==> src/rtl/ahb_arb_pkg.sv <==
// AHB random/round-robin arbiter: shared encodings.
// Provides htrans codes, the arbiter FSM state type and the master count.
package ahb_arb_pkg;

    localparam int NUM_M = 4;

    localparam logic [1:0] HTRANS_IDLE   = 2'b00;
    localparam logic [1:0] HTRANS_BUSY   = 2'b01;
    localparam logic [1:0] HTRANS_NONSEQ = 2'b10;
    localparam logic [1:0] HTRANS_SEQ    = 2'b11;

    typedef enum logic [1:0] {
        ST_IDLE   = 2'd0,
        ST_BUSY   = 2'd1,
        ST_LOCKED = 2'd2
    } arb_state_e;

    // One-hot (4) to index; input is always one-hot here.
    function automatic logic [1:0] oh2idx(input logic [3:0] oh);
        return {oh[3] | oh[2], oh[3] | oh[1]};
    endfunction

endpackage

==> src/rtl/arb_lfsr6.sv <==
// 6-bit maximal-length LFSR (period 63) used as the random scan start.
// Ports: hclk, reset (async, active-high), q = current state.
module arb_lfsr6 #(
    parameter logic [5:0] SEED = 6'h01
) (
    input  logic       hclk,
    input  logic       reset,
    output logic [5:0] q
);

    // The all-zero state would lock up the register.
    localparam logic [5:0] INIT = (SEED == 6'h00) ? 6'h01 : SEED;

    logic [5:0] r_q;

    always_ff @(posedge hclk or posedge reset) begin
        if (reset) begin
            r_q <= INIT;
        end else begin
            r_q <= {r_q[4:0], r_q[5] ^ r_q[0]};
        end
    end

    assign q = r_q;

endmodule

==> src/rtl/ahb_rand_arbiter.sv <==
// AHB bus arbiter for 4 masters with random-start or round-robin priority.
// In: hclk, reset, hbusreq, hlock, hready, htrans, mode_rand.
// Out: hgrant (one-hot), hmaster, hmastlock, rand_q (LFSR state).
module ahb_rand_arbiter
    import ahb_arb_pkg::*;
#(
    parameter logic [5:0] SEED      = 6'h01,
    parameter int         MAX_BEATS = 8
) (
    input  logic       hclk,
    input  logic       reset,
    input  logic [3:0] hbusreq,
    input  logic [3:0] hlock,
    input  logic       hready,
    input  logic [1:0] htrans,
    input  logic       mode_rand,
    output logic [3:0] hgrant,
    output logic [1:0] hmaster,
    output logic       hmastlock,
    output logic [5:0] rand_q
);

    localparam logic [5:0] BEAT_MAX = 6'(MAX_BEATS - 1);

    logic [3:0] r_gnt;
    logic [1:0] r_mst;
    logic       r_mlk;
    logic [5:0] r_beat;
    arb_state_e r_state;

    logic [5:0] w_rand;
    logic [1:0] w_own;
    logic       w_own_req;
    logic       w_others;
    logic       w_full;
    logic       w_hold;
    logic       w_limit;
    logic       w_ap;
    logic       w_xfer;
    logic [1:0] w_start;
    logic [3:0] w_cand;
    logic [3:0] w_rot;
    logic [1:0] w_off;
    logic       w_found;
    logic [1:0] w_win;
    logic [3:0] w_next_gnt;
    arb_state_e w_nst;

    arb_lfsr6 #(
        .SEED (SEED)
    ) u_lfsr (
        .hclk  (hclk),
        .reset (reset),
        .q     (w_rand)
    );

    assign w_own     = oh2idx(r_gnt);
    assign w_own_req = hbusreq[w_own];
    assign w_others  = |(hbusreq & ~r_gnt);
    assign w_full    = (r_beat == BEAT_MAX);
    assign w_hold    = (r_state == ST_LOCKED) && hlock[w_own];

    // Owner still wants the bus but has used its beat quota.
    assign w_limit = (r_state != ST_IDLE) && w_own_req
                   && w_full && w_others;

    assign w_ap = hready && !w_hold
               && ((r_state == ST_IDLE) || !w_own_req || w_limit);

    assign w_xfer = (htrans == HTRANS_NONSEQ)
                 || (htrans == HTRANS_SEQ);

    assign w_start = mode_rand ? w_rand[1:0] : w_own + 2'd1;

    // A quota-forced owner sits out the scan it caused.
    assign w_cand  = hbusreq & ~(w_limit ? r_gnt : 4'b0000);
    assign w_found = |w_cand;

    // Rotate so that bit 0 is the scan start; first set bit wins.
    assign w_rot = 4'({w_cand, w_cand} >> w_start);

    always_comb begin
        w_off = 2'd3;
        if (w_rot[0]) begin
            w_off = 2'd0;
        end else if (w_rot[1]) begin
            w_off = 2'd1;
        end else if (w_rot[2]) begin
            w_off = 2'd2;
        end
    end

    assign w_win = w_start + w_off;

    always_comb begin
        w_next_gnt = r_gnt;
        if (w_ap) begin
            w_next_gnt = w_found ? (4'b0001 << w_win) : 4'b0001;
        end
    end

    always_comb begin
        w_nst = r_state;
        unique case (1'b1)
            !hready: w_nst = r_state;
            w_ap:    w_nst = w_found ? ST_BUSY : ST_IDLE;
            default: w_nst = hlock[w_own] ? ST_LOCKED : ST_BUSY;
        endcase
    end

    always_ff @(posedge hclk or posedge reset) begin
        if (reset) begin
            r_gnt   <= 4'b0001;
            r_mst   <= 2'd0;
            r_mlk   <= 1'b0;
            r_beat  <= 6'd0;
            r_state <= ST_IDLE;
        end else if (hready) begin
            r_gnt   <= w_next_gnt;
            r_mst   <= w_own;
            r_mlk   <= hlock[w_own];
            r_state <= w_nst;
            if (w_next_gnt != r_gnt) begin
                r_beat <= 6'd0;
            end else if (w_xfer && !w_full) begin
                r_beat <= r_beat + 6'd1;
            end
        end
    end

    assign hgrant    = r_gnt;
    assign hmaster   = r_mst;
    assign hmastlock = r_mlk;
    assign rand_q    = w_rand;

endmodule

==> config.mk <==
export PLATFORM = ihp-sg13g2
export DESIGN_NAME = ahb_rand_arbiter
export DESIGN_NICKNAME = d
export VERILOG_FILES = /design/src/rtl/ahb_arb_pkg.sv /design/src/rtl/arb_lfsr6.sv /design/src/rtl/ahb_rand_arbiter.sv
export SDC_FILE = /design/constraint.sdc
export NUM_CORES = 1
export LEC_CHECK = 0
export BUFFER_PORTS_ARGS = -buffer_cell sg13g2_buf_2
export CAP_MARGIN = 5
export CORE_MARGIN = 20
export CORE_UTILIZATION = 51
export CTS_CLUSTER_DIAMETER = 60
export CTS_CLUSTER_SIZE = 6
export DETAILED_ROUTE_END_ITERATION = 8
export HOLD_SLACK_MARGIN = 0.12
export PLACE_DENSITY = 0.77
export SETUP_SLACK_MARGIN = 0.1
export SKIP_CTS_REPAIR_TIMING = 1
export SLEW_MARGIN = 5
export SYNTH_ARGS = -nofsm -noshare
export SYNTH_HDL_FRONTEND = slang
export SYNTH_SLANG_ARGS = --single-unit
==> constraint.sdc <==
create_clock -name hclk -period 1.85 [get_ports hclk]
set_clock_uncertainty 0.15 [all_clocks]
set_input_delay 0.185 -clock hclk [delete_from_list [all_inputs] [get_ports hclk]]
set_output_delay 0.185 -clock hclk [all_outputs]
set_load 0.02 [all_outputs]
Yosys cells after proc, flatten, opt, wreduce, memory -nomap -nowiden:

Cells that the tools add are included.

* $add $sub $neg: 3
* magnitude comparators: 1
* eq/ne operators: 5
* shift-type cells: 2
* multiplexer cells: 16
* bitwise gates (word level): 7
* reductions and logical operators: 20

Operators by type and width (count)
* $mux W4: 3
* $mux W6: 2
* $and A4 B4 Y4: 2
* $mux W2: 4
* $not A4 Y4: 2
* $reduce_or A4 Y1: 2
* $shr A8 B2 Y3: 1
* $logic_and A1 B1 Y1: 7
* $add A6 B1 Y6 const B: 1
* $eq A2 B2 Y1 const B: 3
* $eq A6 B3 Y1 const B: 1
* $bmux W1 S2: 2
* $logic_not A1 Y1: 4
* $mux W1: 4
* $ne A4 B4 Y1: 1
* $pmux W2 S2: 1
* $reduce_bool A2 Y1: 2
* $shl A1 B2 Y4 const A: 1
* $logic_or A1 B1 Y1: 3
* $lt A2 B3 Y1 const B: 1
* $add A2 B1 Y2 const B: 1
* $add A2 B2 Y2: 1
* $logic_not A2 Y1: 1
* $or A1 B1 Y1: 2
* other kinds (2): 2

* register bits: 21
* bits of input ports: 14
* logic and storage cells: 60

Logic depth before layout (Yosys ltp):

Gate-level depths: netlist of the first run.

* depth in word-level cells: 20
* depth in mapped cells: 12
* gate-level depth less buffers: 9

Modules after synthesis:

A second synthesis of the first run with hierarchy kept.

* cells, all modules: 202
* area, all modules: 2774.1 um^2

By module, submodules not included
* ahb_rand_arbiter: times used 1, cells an instance 193, area an instance 2454.8 um^2, seq. area each 734.8 um^2
* arb_lfsr6: times used 1, cells an instance 9, area an instance 319.3 um^2, seq. area each 293.9 um^2

Least setup slack after synthesis of the first run:

No wires, ideal clock.

* path type: reg-to-reg
* start point: reg r_gnt[2] (netlist: hgrant[2])
* end point: reg r_beat[0]
* arrival: 1.629 ns
* required time: 1.567 ns
* path slack: -0.062 ns
* cell stages (with the launch flop): 12
* buffers on the path: 2
* cell sequence: dfrbpq_1 > buf_2 > mux2_1 > a22oi_1 > o21ai_1 > nand3b_1 > and3_1 > buf_1 > nand2b_2 > o21ai_1 > nand4_1 > o21ai_1

* cells in the longest elaborated chain, start to end: 20

RTL lines
* start, declared: RTL line ahb_rand_arbiter.sv:25 `logic [3:0] r_gnt;`
* start signal, assigned: RTL line ahb_rand_arbiter.sv:119 `r_gnt <= w_next_gnt;`
* $or A1 B1 Y1: RTL line ahb_arb_pkg.sv:20 `return {oh[3] | oh[2], oh[3] | oh[1]};`
* $bmux W1 S2: RTL line ahb_rand_arbiter.sv:58 `assign w_own_req = hbusreq[w_own];`
* $mux W1 (implied by the code): RTL line ahb_rand_arbiter.sv:58
* $logic_and A1 B1 Y1: RTL line ahb_rand_arbiter.sv:64 `assign w_limit = (r_state != ST_IDLE) && w_own_req`
* $logic_and A1 B1 Y1 (2 in series): RTL line ahb_rand_arbiter.sv:65 `&& w_full && w_others;`
* $mux W4: RTL line ahb_rand_arbiter.sv:76 `assign w_cand = hbusreq & ~(w_limit ? r_gnt : 4'b0000);`
* $not A4 Y4: RTL line ahb_rand_arbiter.sv:76
* $and A4 B4 Y4: RTL line ahb_rand_arbiter.sv:76
* (+3 left out)
* $mux W2: RTL line ahb_rand_arbiter.sv:84 `if (w_rot[0]) begin`
* $add A2 B2 Y2: RTL line ahb_rand_arbiter.sv:93 `assign w_win = w_start + w_off;`
* $shl A1 B2 Y4: RTL line ahb_rand_arbiter.sv:98 `w_next_gnt = w_found ? (4'b0001 << w_win) : 4'b0001;`
* $mux W4: RTL line ahb_rand_arbiter.sv:98
* $mux W4: RTL line ahb_rand_arbiter.sv:97 `if (w_ap) begin`
* $ne A4 B4 Y1 (*): RTL line ahb_rand_arbiter.sv:123 `if (w_next_gnt != r_gnt) begin`
* $reduce_bool A2 Y1 (no source line)
* $reduce_and A2 Y1 (no source line)
* end signal, assigned: RTL line ahb_rand_arbiter.sv:126 `r_beat <= r_beat + 6'd1;`
* end, declared: RTL line ahb_rand_arbiter.sv:28 `logic [5:0] r_beat;`

Every way passes the cells marked *; elsewhere a longest branch is shown, timed or not. The select of a mux whose other input is x is not followed.
A chain may end at the register's enable or synchronous reset.

Worst setup path in the final report of the first run:

* start point: reg r_beat[0]
* end point: reg r_beat[2]

* cells in the longest elaborated chain, start to end: 17

RTL lines
* $eq A6 B3 Y1: RTL line ahb_rand_arbiter.sv:60 `assign w_full = (r_beat == BEAT_MAX);`
* $logic_and A1 B1 Y1 (2 in series): RTL line ahb_rand_arbiter.sv:65
* $mux W4: RTL line ahb_rand_arbiter.sv:76
* $not A4 Y4: RTL line ahb_rand_arbiter.sv:76
* $and A4 B4 Y4: RTL line ahb_rand_arbiter.sv:76
* $shr A8 B2 Y3: RTL line ahb_rand_arbiter.sv:80 `assign w_rot = 4'({w_cand, w_cand} >> w_start);`
* $mux W1: RTL line ahb_rand_arbiter.sv:88 `end else if (w_rot[2]) begin`
* $mux W2: RTL line ahb_rand_arbiter.sv:86 `end else if (w_rot[1]) begin`
* $mux W2: RTL line ahb_rand_arbiter.sv:84
* $add A2 B2 Y2: RTL line ahb_rand_arbiter.sv:93
* $shl A1 B2 Y4: RTL line ahb_rand_arbiter.sv:98
* $mux W4: RTL line ahb_rand_arbiter.sv:98
* $mux W4: RTL line ahb_rand_arbiter.sv:97
* $ne A4 B4 Y1: RTL line ahb_rand_arbiter.sv:123
* $reduce_bool A2 Y1 (no source line)
* $reduce_and A2 Y1 (no source line)

Parallel ways exist; a longest one is shown, timed or not. The select of a mux whose other input is x is not followed.

==> results of run 1 <==
[worst max-delay path by stage]
stage / from / to / slack, ps / depth (start not counted)
global placement: r_beat[0]$_DFFE_PP0P_ / r_beat[0]$_DFFE_PP0P_ / -50 / 11
global route: r_beat[0]$_DFFE_PP0P_ / r_beat[0]$_DFFE_PP0P_ / -230 / 13
finish: r_beat[0]$_DFFE_PP0P_ / r_beat[2]$_DFFE_PP0P_ / -140 / 13
CTS: r_beat[0]$_DFFE_PP0P_ / r_beat[2]$_DFFE_PP0P_ / -180 / 11
detailed placement: r_beat[0]$_DFFE_PP0P_ / r_beat[2]$_DFFE_PP0P_ / -170 / 11
floorplan: r_beat[0]$_DFFE_PP0P_ / r_beat[0]$_DFFE_PP0P_ / -20 / 10
[power breakdown]
| part | internal, uW | total, uW | switching [uW] |
|---|---|---|---|
| clock | 104 | 209 | 105 |
| combinational | 429 | 992 | 564 |
| sequential | 760 | 805 | 45.4 |
[per-stage QoR]
| step | util | cells | power, uW | setup WS [ps] |
|---|---|---|---|---|
| floorplan | - | 182 | 1350 | -16.2 |
| global placement | 0.688 | 269 | 1690 | -50.6 |
| detailed placement | 0.688 | 269 | 1730 | -172 |
| CTS | 0.706 | 277 | 1950 | -177 |
| global route | 0.748 | 290 | 2120 | -230 |
| finish | 0.748 | 290 | 2010 | -138 |
[cells by family (layout without fill, tap and decap cells)]
group / count (synthesis) / after routing
DFF: 21 / 21
buffers and inverters: 20 / 128
xor gates and xnor gates: 8 / 8
muxes: 3 / 3
AOI/OAI and AO/OA: 54 / 54
and+or+nand+nor: 76 / 76
[sequential cells by signal, summed over array words and instances (netlist names)]
| signal | flops |
|---|---|
| r_beat | 6 |
| u_lfsr.q | 6 |
| hgrant | 4 |
| hmaster | 2 |
| r_state | 2 |
| hmastlock | 1 |
[final cells by class]
type	instances	area, um2	area share
flip-flops and latches	21	1030	0.286
clock buffers	5	72.6	0.0201
clock inverters	3	16.3	0.00451
inverters	12	65.3	0.0181
multi-input cells	141	1510	0.416
repair buffers	108	924	0.255
[metal layers]
metal   track usage  vias up  part of all wire
Metal5            0        -                 0
Metal4      0.00665        0             0.079
Metal3        0.100       80              0.41
Metal2        0.189      774              0.51
Metal1            -      887                 -
[cell usage in the layout, fill, tap and decap left out, drive strengths merged]
cell	synthesis	routed
dfrbpq	21	21
nor2	14	14
or2	1	1
mux2	3	3
a21o	6	6
nand3b	1	1
nand2b	5	5
and4	5	5
o21ai	19	19
xor2	3	3
or3	2	2
buf	8	109
nand3	9	9
dlygate4sd3	0	4
and3	2	2
nor3	5	5
a21oi	22	22
a221oi	3	3
inv	12	15
nor2b	2	2
xnor2	5	5
a22oi	4	4
and2	5	5
nand2	14	14
nor4	6	6
nand4	5	5
[worst max-delay path: stages (launching register included)]
cell	delay (ps)
dfrbpq_1	190
nor2b_2	120
nand4_1	100
buf_2	130
buf_8	90
nor4_2	110
a21oi_2	140
buf_1	100
o21ai_1	180
a21oi_2	120
o21ai_1	100
nand4_1	130
buf_4	120
a21oi_1	80
==> results.py, run 1 <==
metrics = {
    "cts": {
        "ctsHtreeMaxLevel": 2,
        "clock_latency_ps": 200,
        "cts.clk_slew.worst_paths_ps": 40,
        "cts_buffers": 5,
        "max-clock-path-buffers": 2,
        "clock_sinks": 21,
        "clockRootBuffer": "buf_4",
        "cts_tree": "done",
    },
    "floorplan": {
        "fp.dieH_um": 112,
        "rows": 18,
        "nWellTaps": 0,
        "core_mm2": 0.00483,
        "die_w_um": 112,
        "num_io_pins": 27,
        "dieArea_mm2": 0.0125,
        "start_util": 0.541,
    },
    "yosys": {
        "yosys.cell_count.top_type": "dfrbpq_1",
        "synth_top_cell_by_area": "dfrbpq_1",
        "yosysUniqueCellTypes": 31,
        "synth_comb_area_leader": "simple AND/OR/NAND/NOR gates",
        "syn_nets": 196,
        "ys.flop_type": "dfrbpq_1",
        "yosysWarningCount": 1,
        "synthTopCellsByCount": "dfrbpq_1 (21), a21oi_1 (19), o21ai_1 (19)",
        "synthMuxAreaShare": 0.0208,
        "ys_ff_latch": 21,
        "synthXorXnorAreaFrac": 0.0444,
        "syn_inst": 182,
        "synth_area_leaders": "dfrbpq_1 (39%), a21oi_1 (6.6%), o21ai_1 (6.6%), nand2_1 (3.9%), nor2_1 (3.6%)",
        "avgSynthCellArea_um2": 14.4,
        "synthSimpleGateAreaFrac": 0.282,
        "synth_compound_area_frac": 0.211,
        "yosysSeqAreaShare": 0.393,
        "netlist.area_leader.share": 0.393,
        "netlist_area_mm2": 0.00262,
    },
    "worst_setup_path": {
        "worst_ep_arrival_time_ps": 1900,
        "crit_path_end_kind": "flop",
        "worstPathRequired_ps": 1760,
        "critical_path_class": "flop to flop",
        "r2r_end": "r_beat[2]$_DFFE_PP0P_",
        "rr_worst_depth": 13,
        "crit_path_start_kind": "flop",
        "timing.rr.start": "r_beat[0]$_DFFE_PP0P_",
        "crit_fanout": 6,
        "worst-r2r-setup-slack_ps": -140,
    },
    "timing": {
        "fin_tns_setup_ps": -813,
        "maxSlewViolCount": 0,
        "slew_headroom": 0.912,
        "hold_ws_ps": 140,
        "worst_slew_pin_slew_ps": 221,
        "fin_crit_ps": 1990,
        "setup_ws_ps": -138,
        "drv_fanout": 0,
        "finalHoldViolCount": 0,
        "rsz0062_at_grt": "yes",
        "final-setup-viol-count": 7,
        "clock.fmax_mhz": 503,
        "post-route-period-util": 1.07,
    },
    "detailed_routing": {
        "metal4WireLength_um": 512,
        "first_pass_iters": 4,
        "ant_nets": 0,
        "avgRoutedWirePerCell_um": 22.2,
        "wl_metal2_um": 3310,
        "routed_via_density": 6.00,
        "routed_wl_um": 6450,
        "drt-initial-drc-count": 118,
        "drc": 0,
        "vias": 1741,
        "wl_metal3_um": 2620,
    },
    "placement": {
        "io_buffer_count": 25,
        "dp_hpwl_um": 5220,
        "gp_congestion": 0.495,
        "place_area_mm2": 0.00333,
    },
    "cells_and_area": {
        "area_delta_synth_final_pct": 38.3,
        "layout-drive-gt1-share": 0.214,
        "antenna_cells": 0,
        "fill_cells": 216,
        "postLayoutCellArea_mm2": 0.00362,
        "nets": 303,
    },
    "flow_run": {
        "maxCapViolCount": 0,
    },
    "power_and_ir_drop": {
        "p_per_area_mw_per_mm2": 555,
        "leakagePower_uw": 0.101,
        "vdd_ir_drop_max_mv": 10.5,
    },
    "global_route": {
        "antenna_found_initial": 0,
        "grt_max_degree": 9,
        "grt_pass1_wl_um": 9760,
        "grt_overflow": 0,
        "grtUsageTotal": 0.0708,
        "grt_pass1_vias": 1592,
    },
    "outcome": {
        "violations": "negative setup slack",
        "status": "finished with violations",
    },
    "min_path": {
        "min_from": "u_lfsr.q[0]$_DFF_PP1_",
        "hold_path_depth": 1,
        "min_path_type": "flop to flop",
        "min_to": "u_lfsr.q[0]$_DFF_PP1_",
    },
}
Note: power is estimated with default switching activity, not from simulation.
==> run 2: changes to the inputs <==
Settings changed: CORE_UTILIZATION 51 to 53, CTS_BUF_LIST set to sg13g2_buf_8, PLACE_DENSITY 0.77 to 0.8.
==> results.py, run 2 (synthesis results as in run 1) <==
metrics = {
    "placement": {
        "dp_hpwl_um": 5270,
        "gp_congestion": 0.500,
        "place_ws_ps": -259,
        "io_buffer_count": 25,
    },
    "worst_setup_path": {
        "critical_path_class": "flop to flop",
        "slowest_stage": "dfrbpq_2",
        "slowest_delay_ps": 190,
        "rr_worst_depth": 13,
        "crit_end": "r_beat[0]$_DFFE_PP0P_",
        "crit_fanout": 6,
        "crit_top_cell": "buf_2",
        "worst_ep_arrival_time_ps": 1870,
        "crit_cells": 13,
        "worstPathRequired_ps": 1710,
        "critPathBufInv": 4,
        "crit_path_cell_trace": "nor2b_2 > nand4_1 > buf_4 > nor4_1 > buf_2 > a21oi_2 > nor4_2 > buf_1 > nor3_1 > a22oi_1 > buf_2 > nand3_1 > o21ai_1",
        "startpoint": "r_beat[0]$_DFFE_PP0P_",
        "timing.rr.start": "r_beat[0]$_DFFE_PP0P_",
        "worst-r2r-setup-slack_ps": -160,
        "cp_top_family": "simple AND/OR/NAND/NOR gates",
        "crit_path_end_kind": "flop",
        "crit_path_start_kind": "flop",
        "r2r_end": "r_beat[0]$_DFFE_PP0P_",
    },
    "cts": {
        "clock_latency_ps": 140,
        "clock_sinks": 21,
        "ctsHtreeMaxLevel": 2,
        "cts_buffers": 5,
        "cts.clk_slew.worst_paths_ps": 30,
        "max-clock-path-buffers": 2,
        "cts_tree": "done",
        "clockRootBuffer": "buf_8",
    },
    "timing": {
        "final-setup-viol-count": 10,
        "fin_crit_ps": 2010,
        "worst_slew_pin_slew_ps": 260,
        "rsz0062_at_grt": "yes",
        "slew_headroom": 0.896,
        "maxSlewViolCount": 0,
        "drv_fanout": 0,
        "setup_ws_ps": -165,
        "post-route-period-util": 1.09,
        "clock.fmax_mhz": 496,
        "finalHoldViolCount": 0,
    },
    "power_and_ir_drop": {
        "p_per_area_mw_per_mm2": 606,
        "vdd_ir_drop_max_mv": 6.61,
        "leakagePower_uw": 0.0846,
    },
    "floorplan": {
        "dieArea_mm2": 0.0122,
        "fp.dieH_um": 110,
        "die_w_um": 110,
        "core_mm2": 0.00450,
        "rows": 17,
        "start_util": 0.581,
        "num_io_pins": 27,
        "nWellTaps": 0,
    },
    "detailed_routing": {
        "routed_via_density": 6.53,
        "vias": 1886,
        "first_pass_iters": 4,
        "drt-initial-drc-count": 187,
        "routed_wl_um": 7150,
        "drc": 0,
        "ant_nets": 0,
        "avgRoutedWirePerCell_um": 24.7,
    },
    "flow_run": {
        "maxCapViolCount": 0,
    },
    "global_route": {
        "grt_pass1_vias": 1638,
        "grt_max_degree": 9,
        "grt_pass1_wl_um": 10200,
        "grt_busiest_layer": "Metal2",
        "grt_use_metal2": 0.198,
        "grt_use_metal4": 0,
        "grtUsageTotal": 0.0735,
        "antenna_found_initial": 0,
        "metal3_usage": 0.108,
        "grt_overflow": 0,
    },
    "cells_and_area": {
        "nets": 302,
        "fill_cells": 167,
        "antenna_cells": 0,
        "layout_commonest_cell": "buf_1",
        "layout_common_cells": "buf_1 (64), buf_2 (34), o21ai_1 (19)",
        "area_delta_synth_final_pct": 39.9,
        "utilization": 0.813,
        "layout-drive-gt1-share": 0.211,
    },
    "outcome": {
        "status": "finished with violations",
        "violations": "negative setup slack",
    },
    "min_path": {
        "min_path_type": "flop to flop",
    },
}
==> run 2: changes by cell type in the layout (fill, tap and decap cells not counted), sizes merged <==
cell / change
buf: -1
==> run 2: worst min path at each step <==
stage	start	to	slack, ps	cells past startpoint
global route	u_lfsr.q[5]$_DFF_PP0_	u_lfsr.q[0]$_DFF_PP1_	150	1
finish	u_lfsr.q[5]$_DFF_PP0_	u_lfsr.q[0]$_DFF_PP1_	130	1
global placement	u_lfsr.q[4]$_DFF_PP0_	u_lfsr.q[5]$_DFF_PP0_	50	0
detailed placement	u_lfsr.q[4]$_DFF_PP0_	u_lfsr.q[5]$_DFF_PP0_	50	0
CTS	u_lfsr.q[4]$_DFF_PP0_	u_lfsr.q[5]$_DFF_PP0_	70	0
floorplan	u_lfsr.q[2]$_DFF_PP0_	u_lfsr.q[3]$_DFF_PP0_	100	0
==> run 2: per-layer routing <==
metal   wire [um]  vias up
Metal1          -      885
Metal2       3550      879
Metal3       2940      122
Metal4        661        0
Metal5          0        -
==> run 2: final cells by class <==
type                            instances  area, um2  share of cell area
Clock inverter                          3       16.3             0.00446
Sequential cell                        21       1040               0.283
Inverter                               12       65.3              0.0178
Clock buffer                            5        118              0.0322
Multi-Input combinational cell        141       1490               0.406
Timing Repair Buffer                  107        938               0.256
==> run 2: power by group <==
group	internal, uW	switching [uW]
Combinational	471	603
Clock	204	125
Sequential	764	51.8
Total	1440	780
==> run 2: stage by stage <==
stage               hold WS (ps)  instance area (um2)  power (uW)  instances  TNS [ps]
detailed placement          54.1                 3300        1740        264     -1330
CTS                         67.2                 3440        2070        272     -1470
floorplan                    101                 2630        1350        182     -16.2
finish                       132                 3660        2220        289      -963
global route                 148                 3660        2330        289     -2020
global placement            51.0                 3300        1690        264      -957
==> run 3: changes to the inputs <==
Settings changed: CAP_MARGIN 5 to 15, RECOVER_POWER set to 25.
==> results.py, run 3 (synthesis results as in run 1) <==
metrics = {
    "cells_and_area": {
        "layout_common_cells": "buf_1 (68), buf_2 (30), o21ai_1 (19)",
        "nets": 302,
        "area_delta_synth_final_pct": 39.6,
        "layout_commonest_cell": "buf_1",
        "final_cells": 289,
        "utilization": 0.811,
        "antenna_cells": 0,
        "layout-drive-gt1-share": 0.197,
    },
    "placement": {
        "io_buffer_count": 25,
        "gp_congestion": 0.500,
        "dp_cells": 264,
        "dp_hpwl_um": 5270,
    },
    "detailed_routing": {
        "routed_via_density": 6.54,
        "metal4WireLength_um": 650,
        "wl_metal2_um": 3540,
        "drc": 0,
        "first_pass_iters": 4,
        "routed_wl_um": 7120,
        "avgRoutedWirePerCell_um": 24.6,
        "wl_metal3_um": 2920,
        "drt-initial-drc-count": 215,
        "vias": 1890,
        "ant_nets": 0,
    },
    "worst_setup_path": {
        "worst_ep_arrival_time_ps": 1880,
        "slowest_delay_ps": 200,
        "crit_path_cell_trace": "buf_1 > nor2_1 > a21oi_1 > o21ai_1 > buf_8 > buf_8 > buf_1 > nand4_1 > a21oi_2 > a221oi_1 > o21ai_1 > nand4_1 > buf_4 > o21ai_1",
        "slowest_stage": "dfrbpq_2",
        "critical_path_class": "flop to flop",
        "crit_path_end_kind": "flop",
        "crit_path_start_kind": "flop",
        "timing.rr.start": "hgrant[1]$_DFFE_PP0P_",
        "critPathBufInv": 5,
        "crit_fanout": 6,
        "startpoint": "hgrant[1]$_DFFE_PP0P_",
        "cp_top_family": "compound AO/OA/AOI/OAI gates",
        "crit_top_cell": "o21ai_1",
        "worstPathRequired_ps": 1710,
    },
    "min_path": {
        "min_path_type": "flop to flop",
        "min_from": "u_lfsr.q[5]$_DFF_PP0_",
    },
    "floorplan": {
        "dieArea_mm2": 0.0122,
        "rows": 17,
        "num_io_pins": 27,
        "die_w_um": 110,
        "start_util": 0.581,
        "core_mm2": 0.00450,
        "nWellTaps": 0,
        "fp.dieH_um": 110,
    },
    "timing": {
        "drv_fanout": 0,
        "worst_slew_pin_slew_ps": 258,
        "hold_ws_ps": 132,
        "fin_crit_ps": 2020,
        "finalHoldViolCount": 0,
        "clock.fmax_mhz": 494,
        "rsz0062_at_grt": "yes",
        "setup_ws_ps": -174,
        "final-setup-viol-count": 10,
        "slew_headroom": 0.897,
        "post-route-period-util": 1.09,
        "maxSlewViolCount": 0,
    },
    "power_and_ir_drop": {
        "leakagePower_uw": 0.0843,
        "power_uw": 2220,
        "p_per_area_mw_per_mm2": 607,
        "vdd_ir_drop_max_mv": 6.65,
    },
    "global_route": {
        "grt_pass1_vias": 1638,
        "antenna_found_initial": 0,
        "grt_max_degree": 9,
        "grt_pass1_wl_um": 10200,
        "grtUsageTotal": 0.0735,
        "grt_overflow": 0,
    },
    "outcome": {
        "violations": "negative setup slack",
        "status": "finished with violations",
    },
    "cts": {
        "clock_sinks": 21,
        "clockRootBuffer": "buf_8",
        "cts_buffers": 5,
        "cts.clk_slew.worst_paths_ps": 30,
        "max-clock-path-buffers": 2,
        "clock_latency_ps": 140,
        "cts_tree": "done",
        "ctsHtreeMaxLevel": 2,
    },
    "flow_run": {
        "maxCapViolCount": 0,
    },
}
[run 3: changes by cell type in the layout (fill, tap and decap cells not counted)]
cell / change
buf_1: +4
buf_2: -4
[run 3: layout make-up]
| type | instances | area [um2] |
|---|---|---|
| multi-input cells | 141 | 1490 |
| flip-flops and latches | 21 | 1040 |
| repair buffers | 107 | 931 |
| fillers | 169 | 851 |
| clock buffers | 5 | 118 |
| inverters | 12 | 65.3 |
| clock inverters | 3 | 16.3 |
[run 3: worst paths after layout]
check / end / slack, ps / cells after the start
worst min-delay path: u_lfsr.q[0]$_DFF_PP1_ / 130 / 1
worst max-delay path: r_beat[0]$_DFFE_PP0P_ / -170 / 14
max in group asynchronous: r_beat[3]$_DFFE_PP0P_ / 1010 / 3
worst min register to register: u_lfsr.q[0]$_DFF_PP1_ / 130 / 1
worst max register to register: r_beat[0]$_DFFE_PP0P_ / -170 / 14
min in group asynchronous: hgrant[3]$_DFFE_PP0P_ / 220 / 2
[run 3: layer usage]
metal,GRT usage,part of all wire
Metal2,0.198,0.50
Metal3,0.108,0.41
Metal4,0,0.091
Metal5,0,0.0018
[run 3: stage by stage]
step | worst slack (ps) | area, um2 | setup TNS [ps]
after floorplan | -16.2 | 2630 | -16.2
after global placement | -175 | 3300 | -957
after detailed placement | -259 | 3300 | -1330
after CTS | -280 | 3440 | -1470
after global routing | -272 | 3650 | -2020
final | -174 | 3650 | -1020
[run 3: where the power goes]
part	switching (uW)	internal (uW)
Sequential	51.2	764
Combinational	604	467
Clock	125	204
Total	780	1440
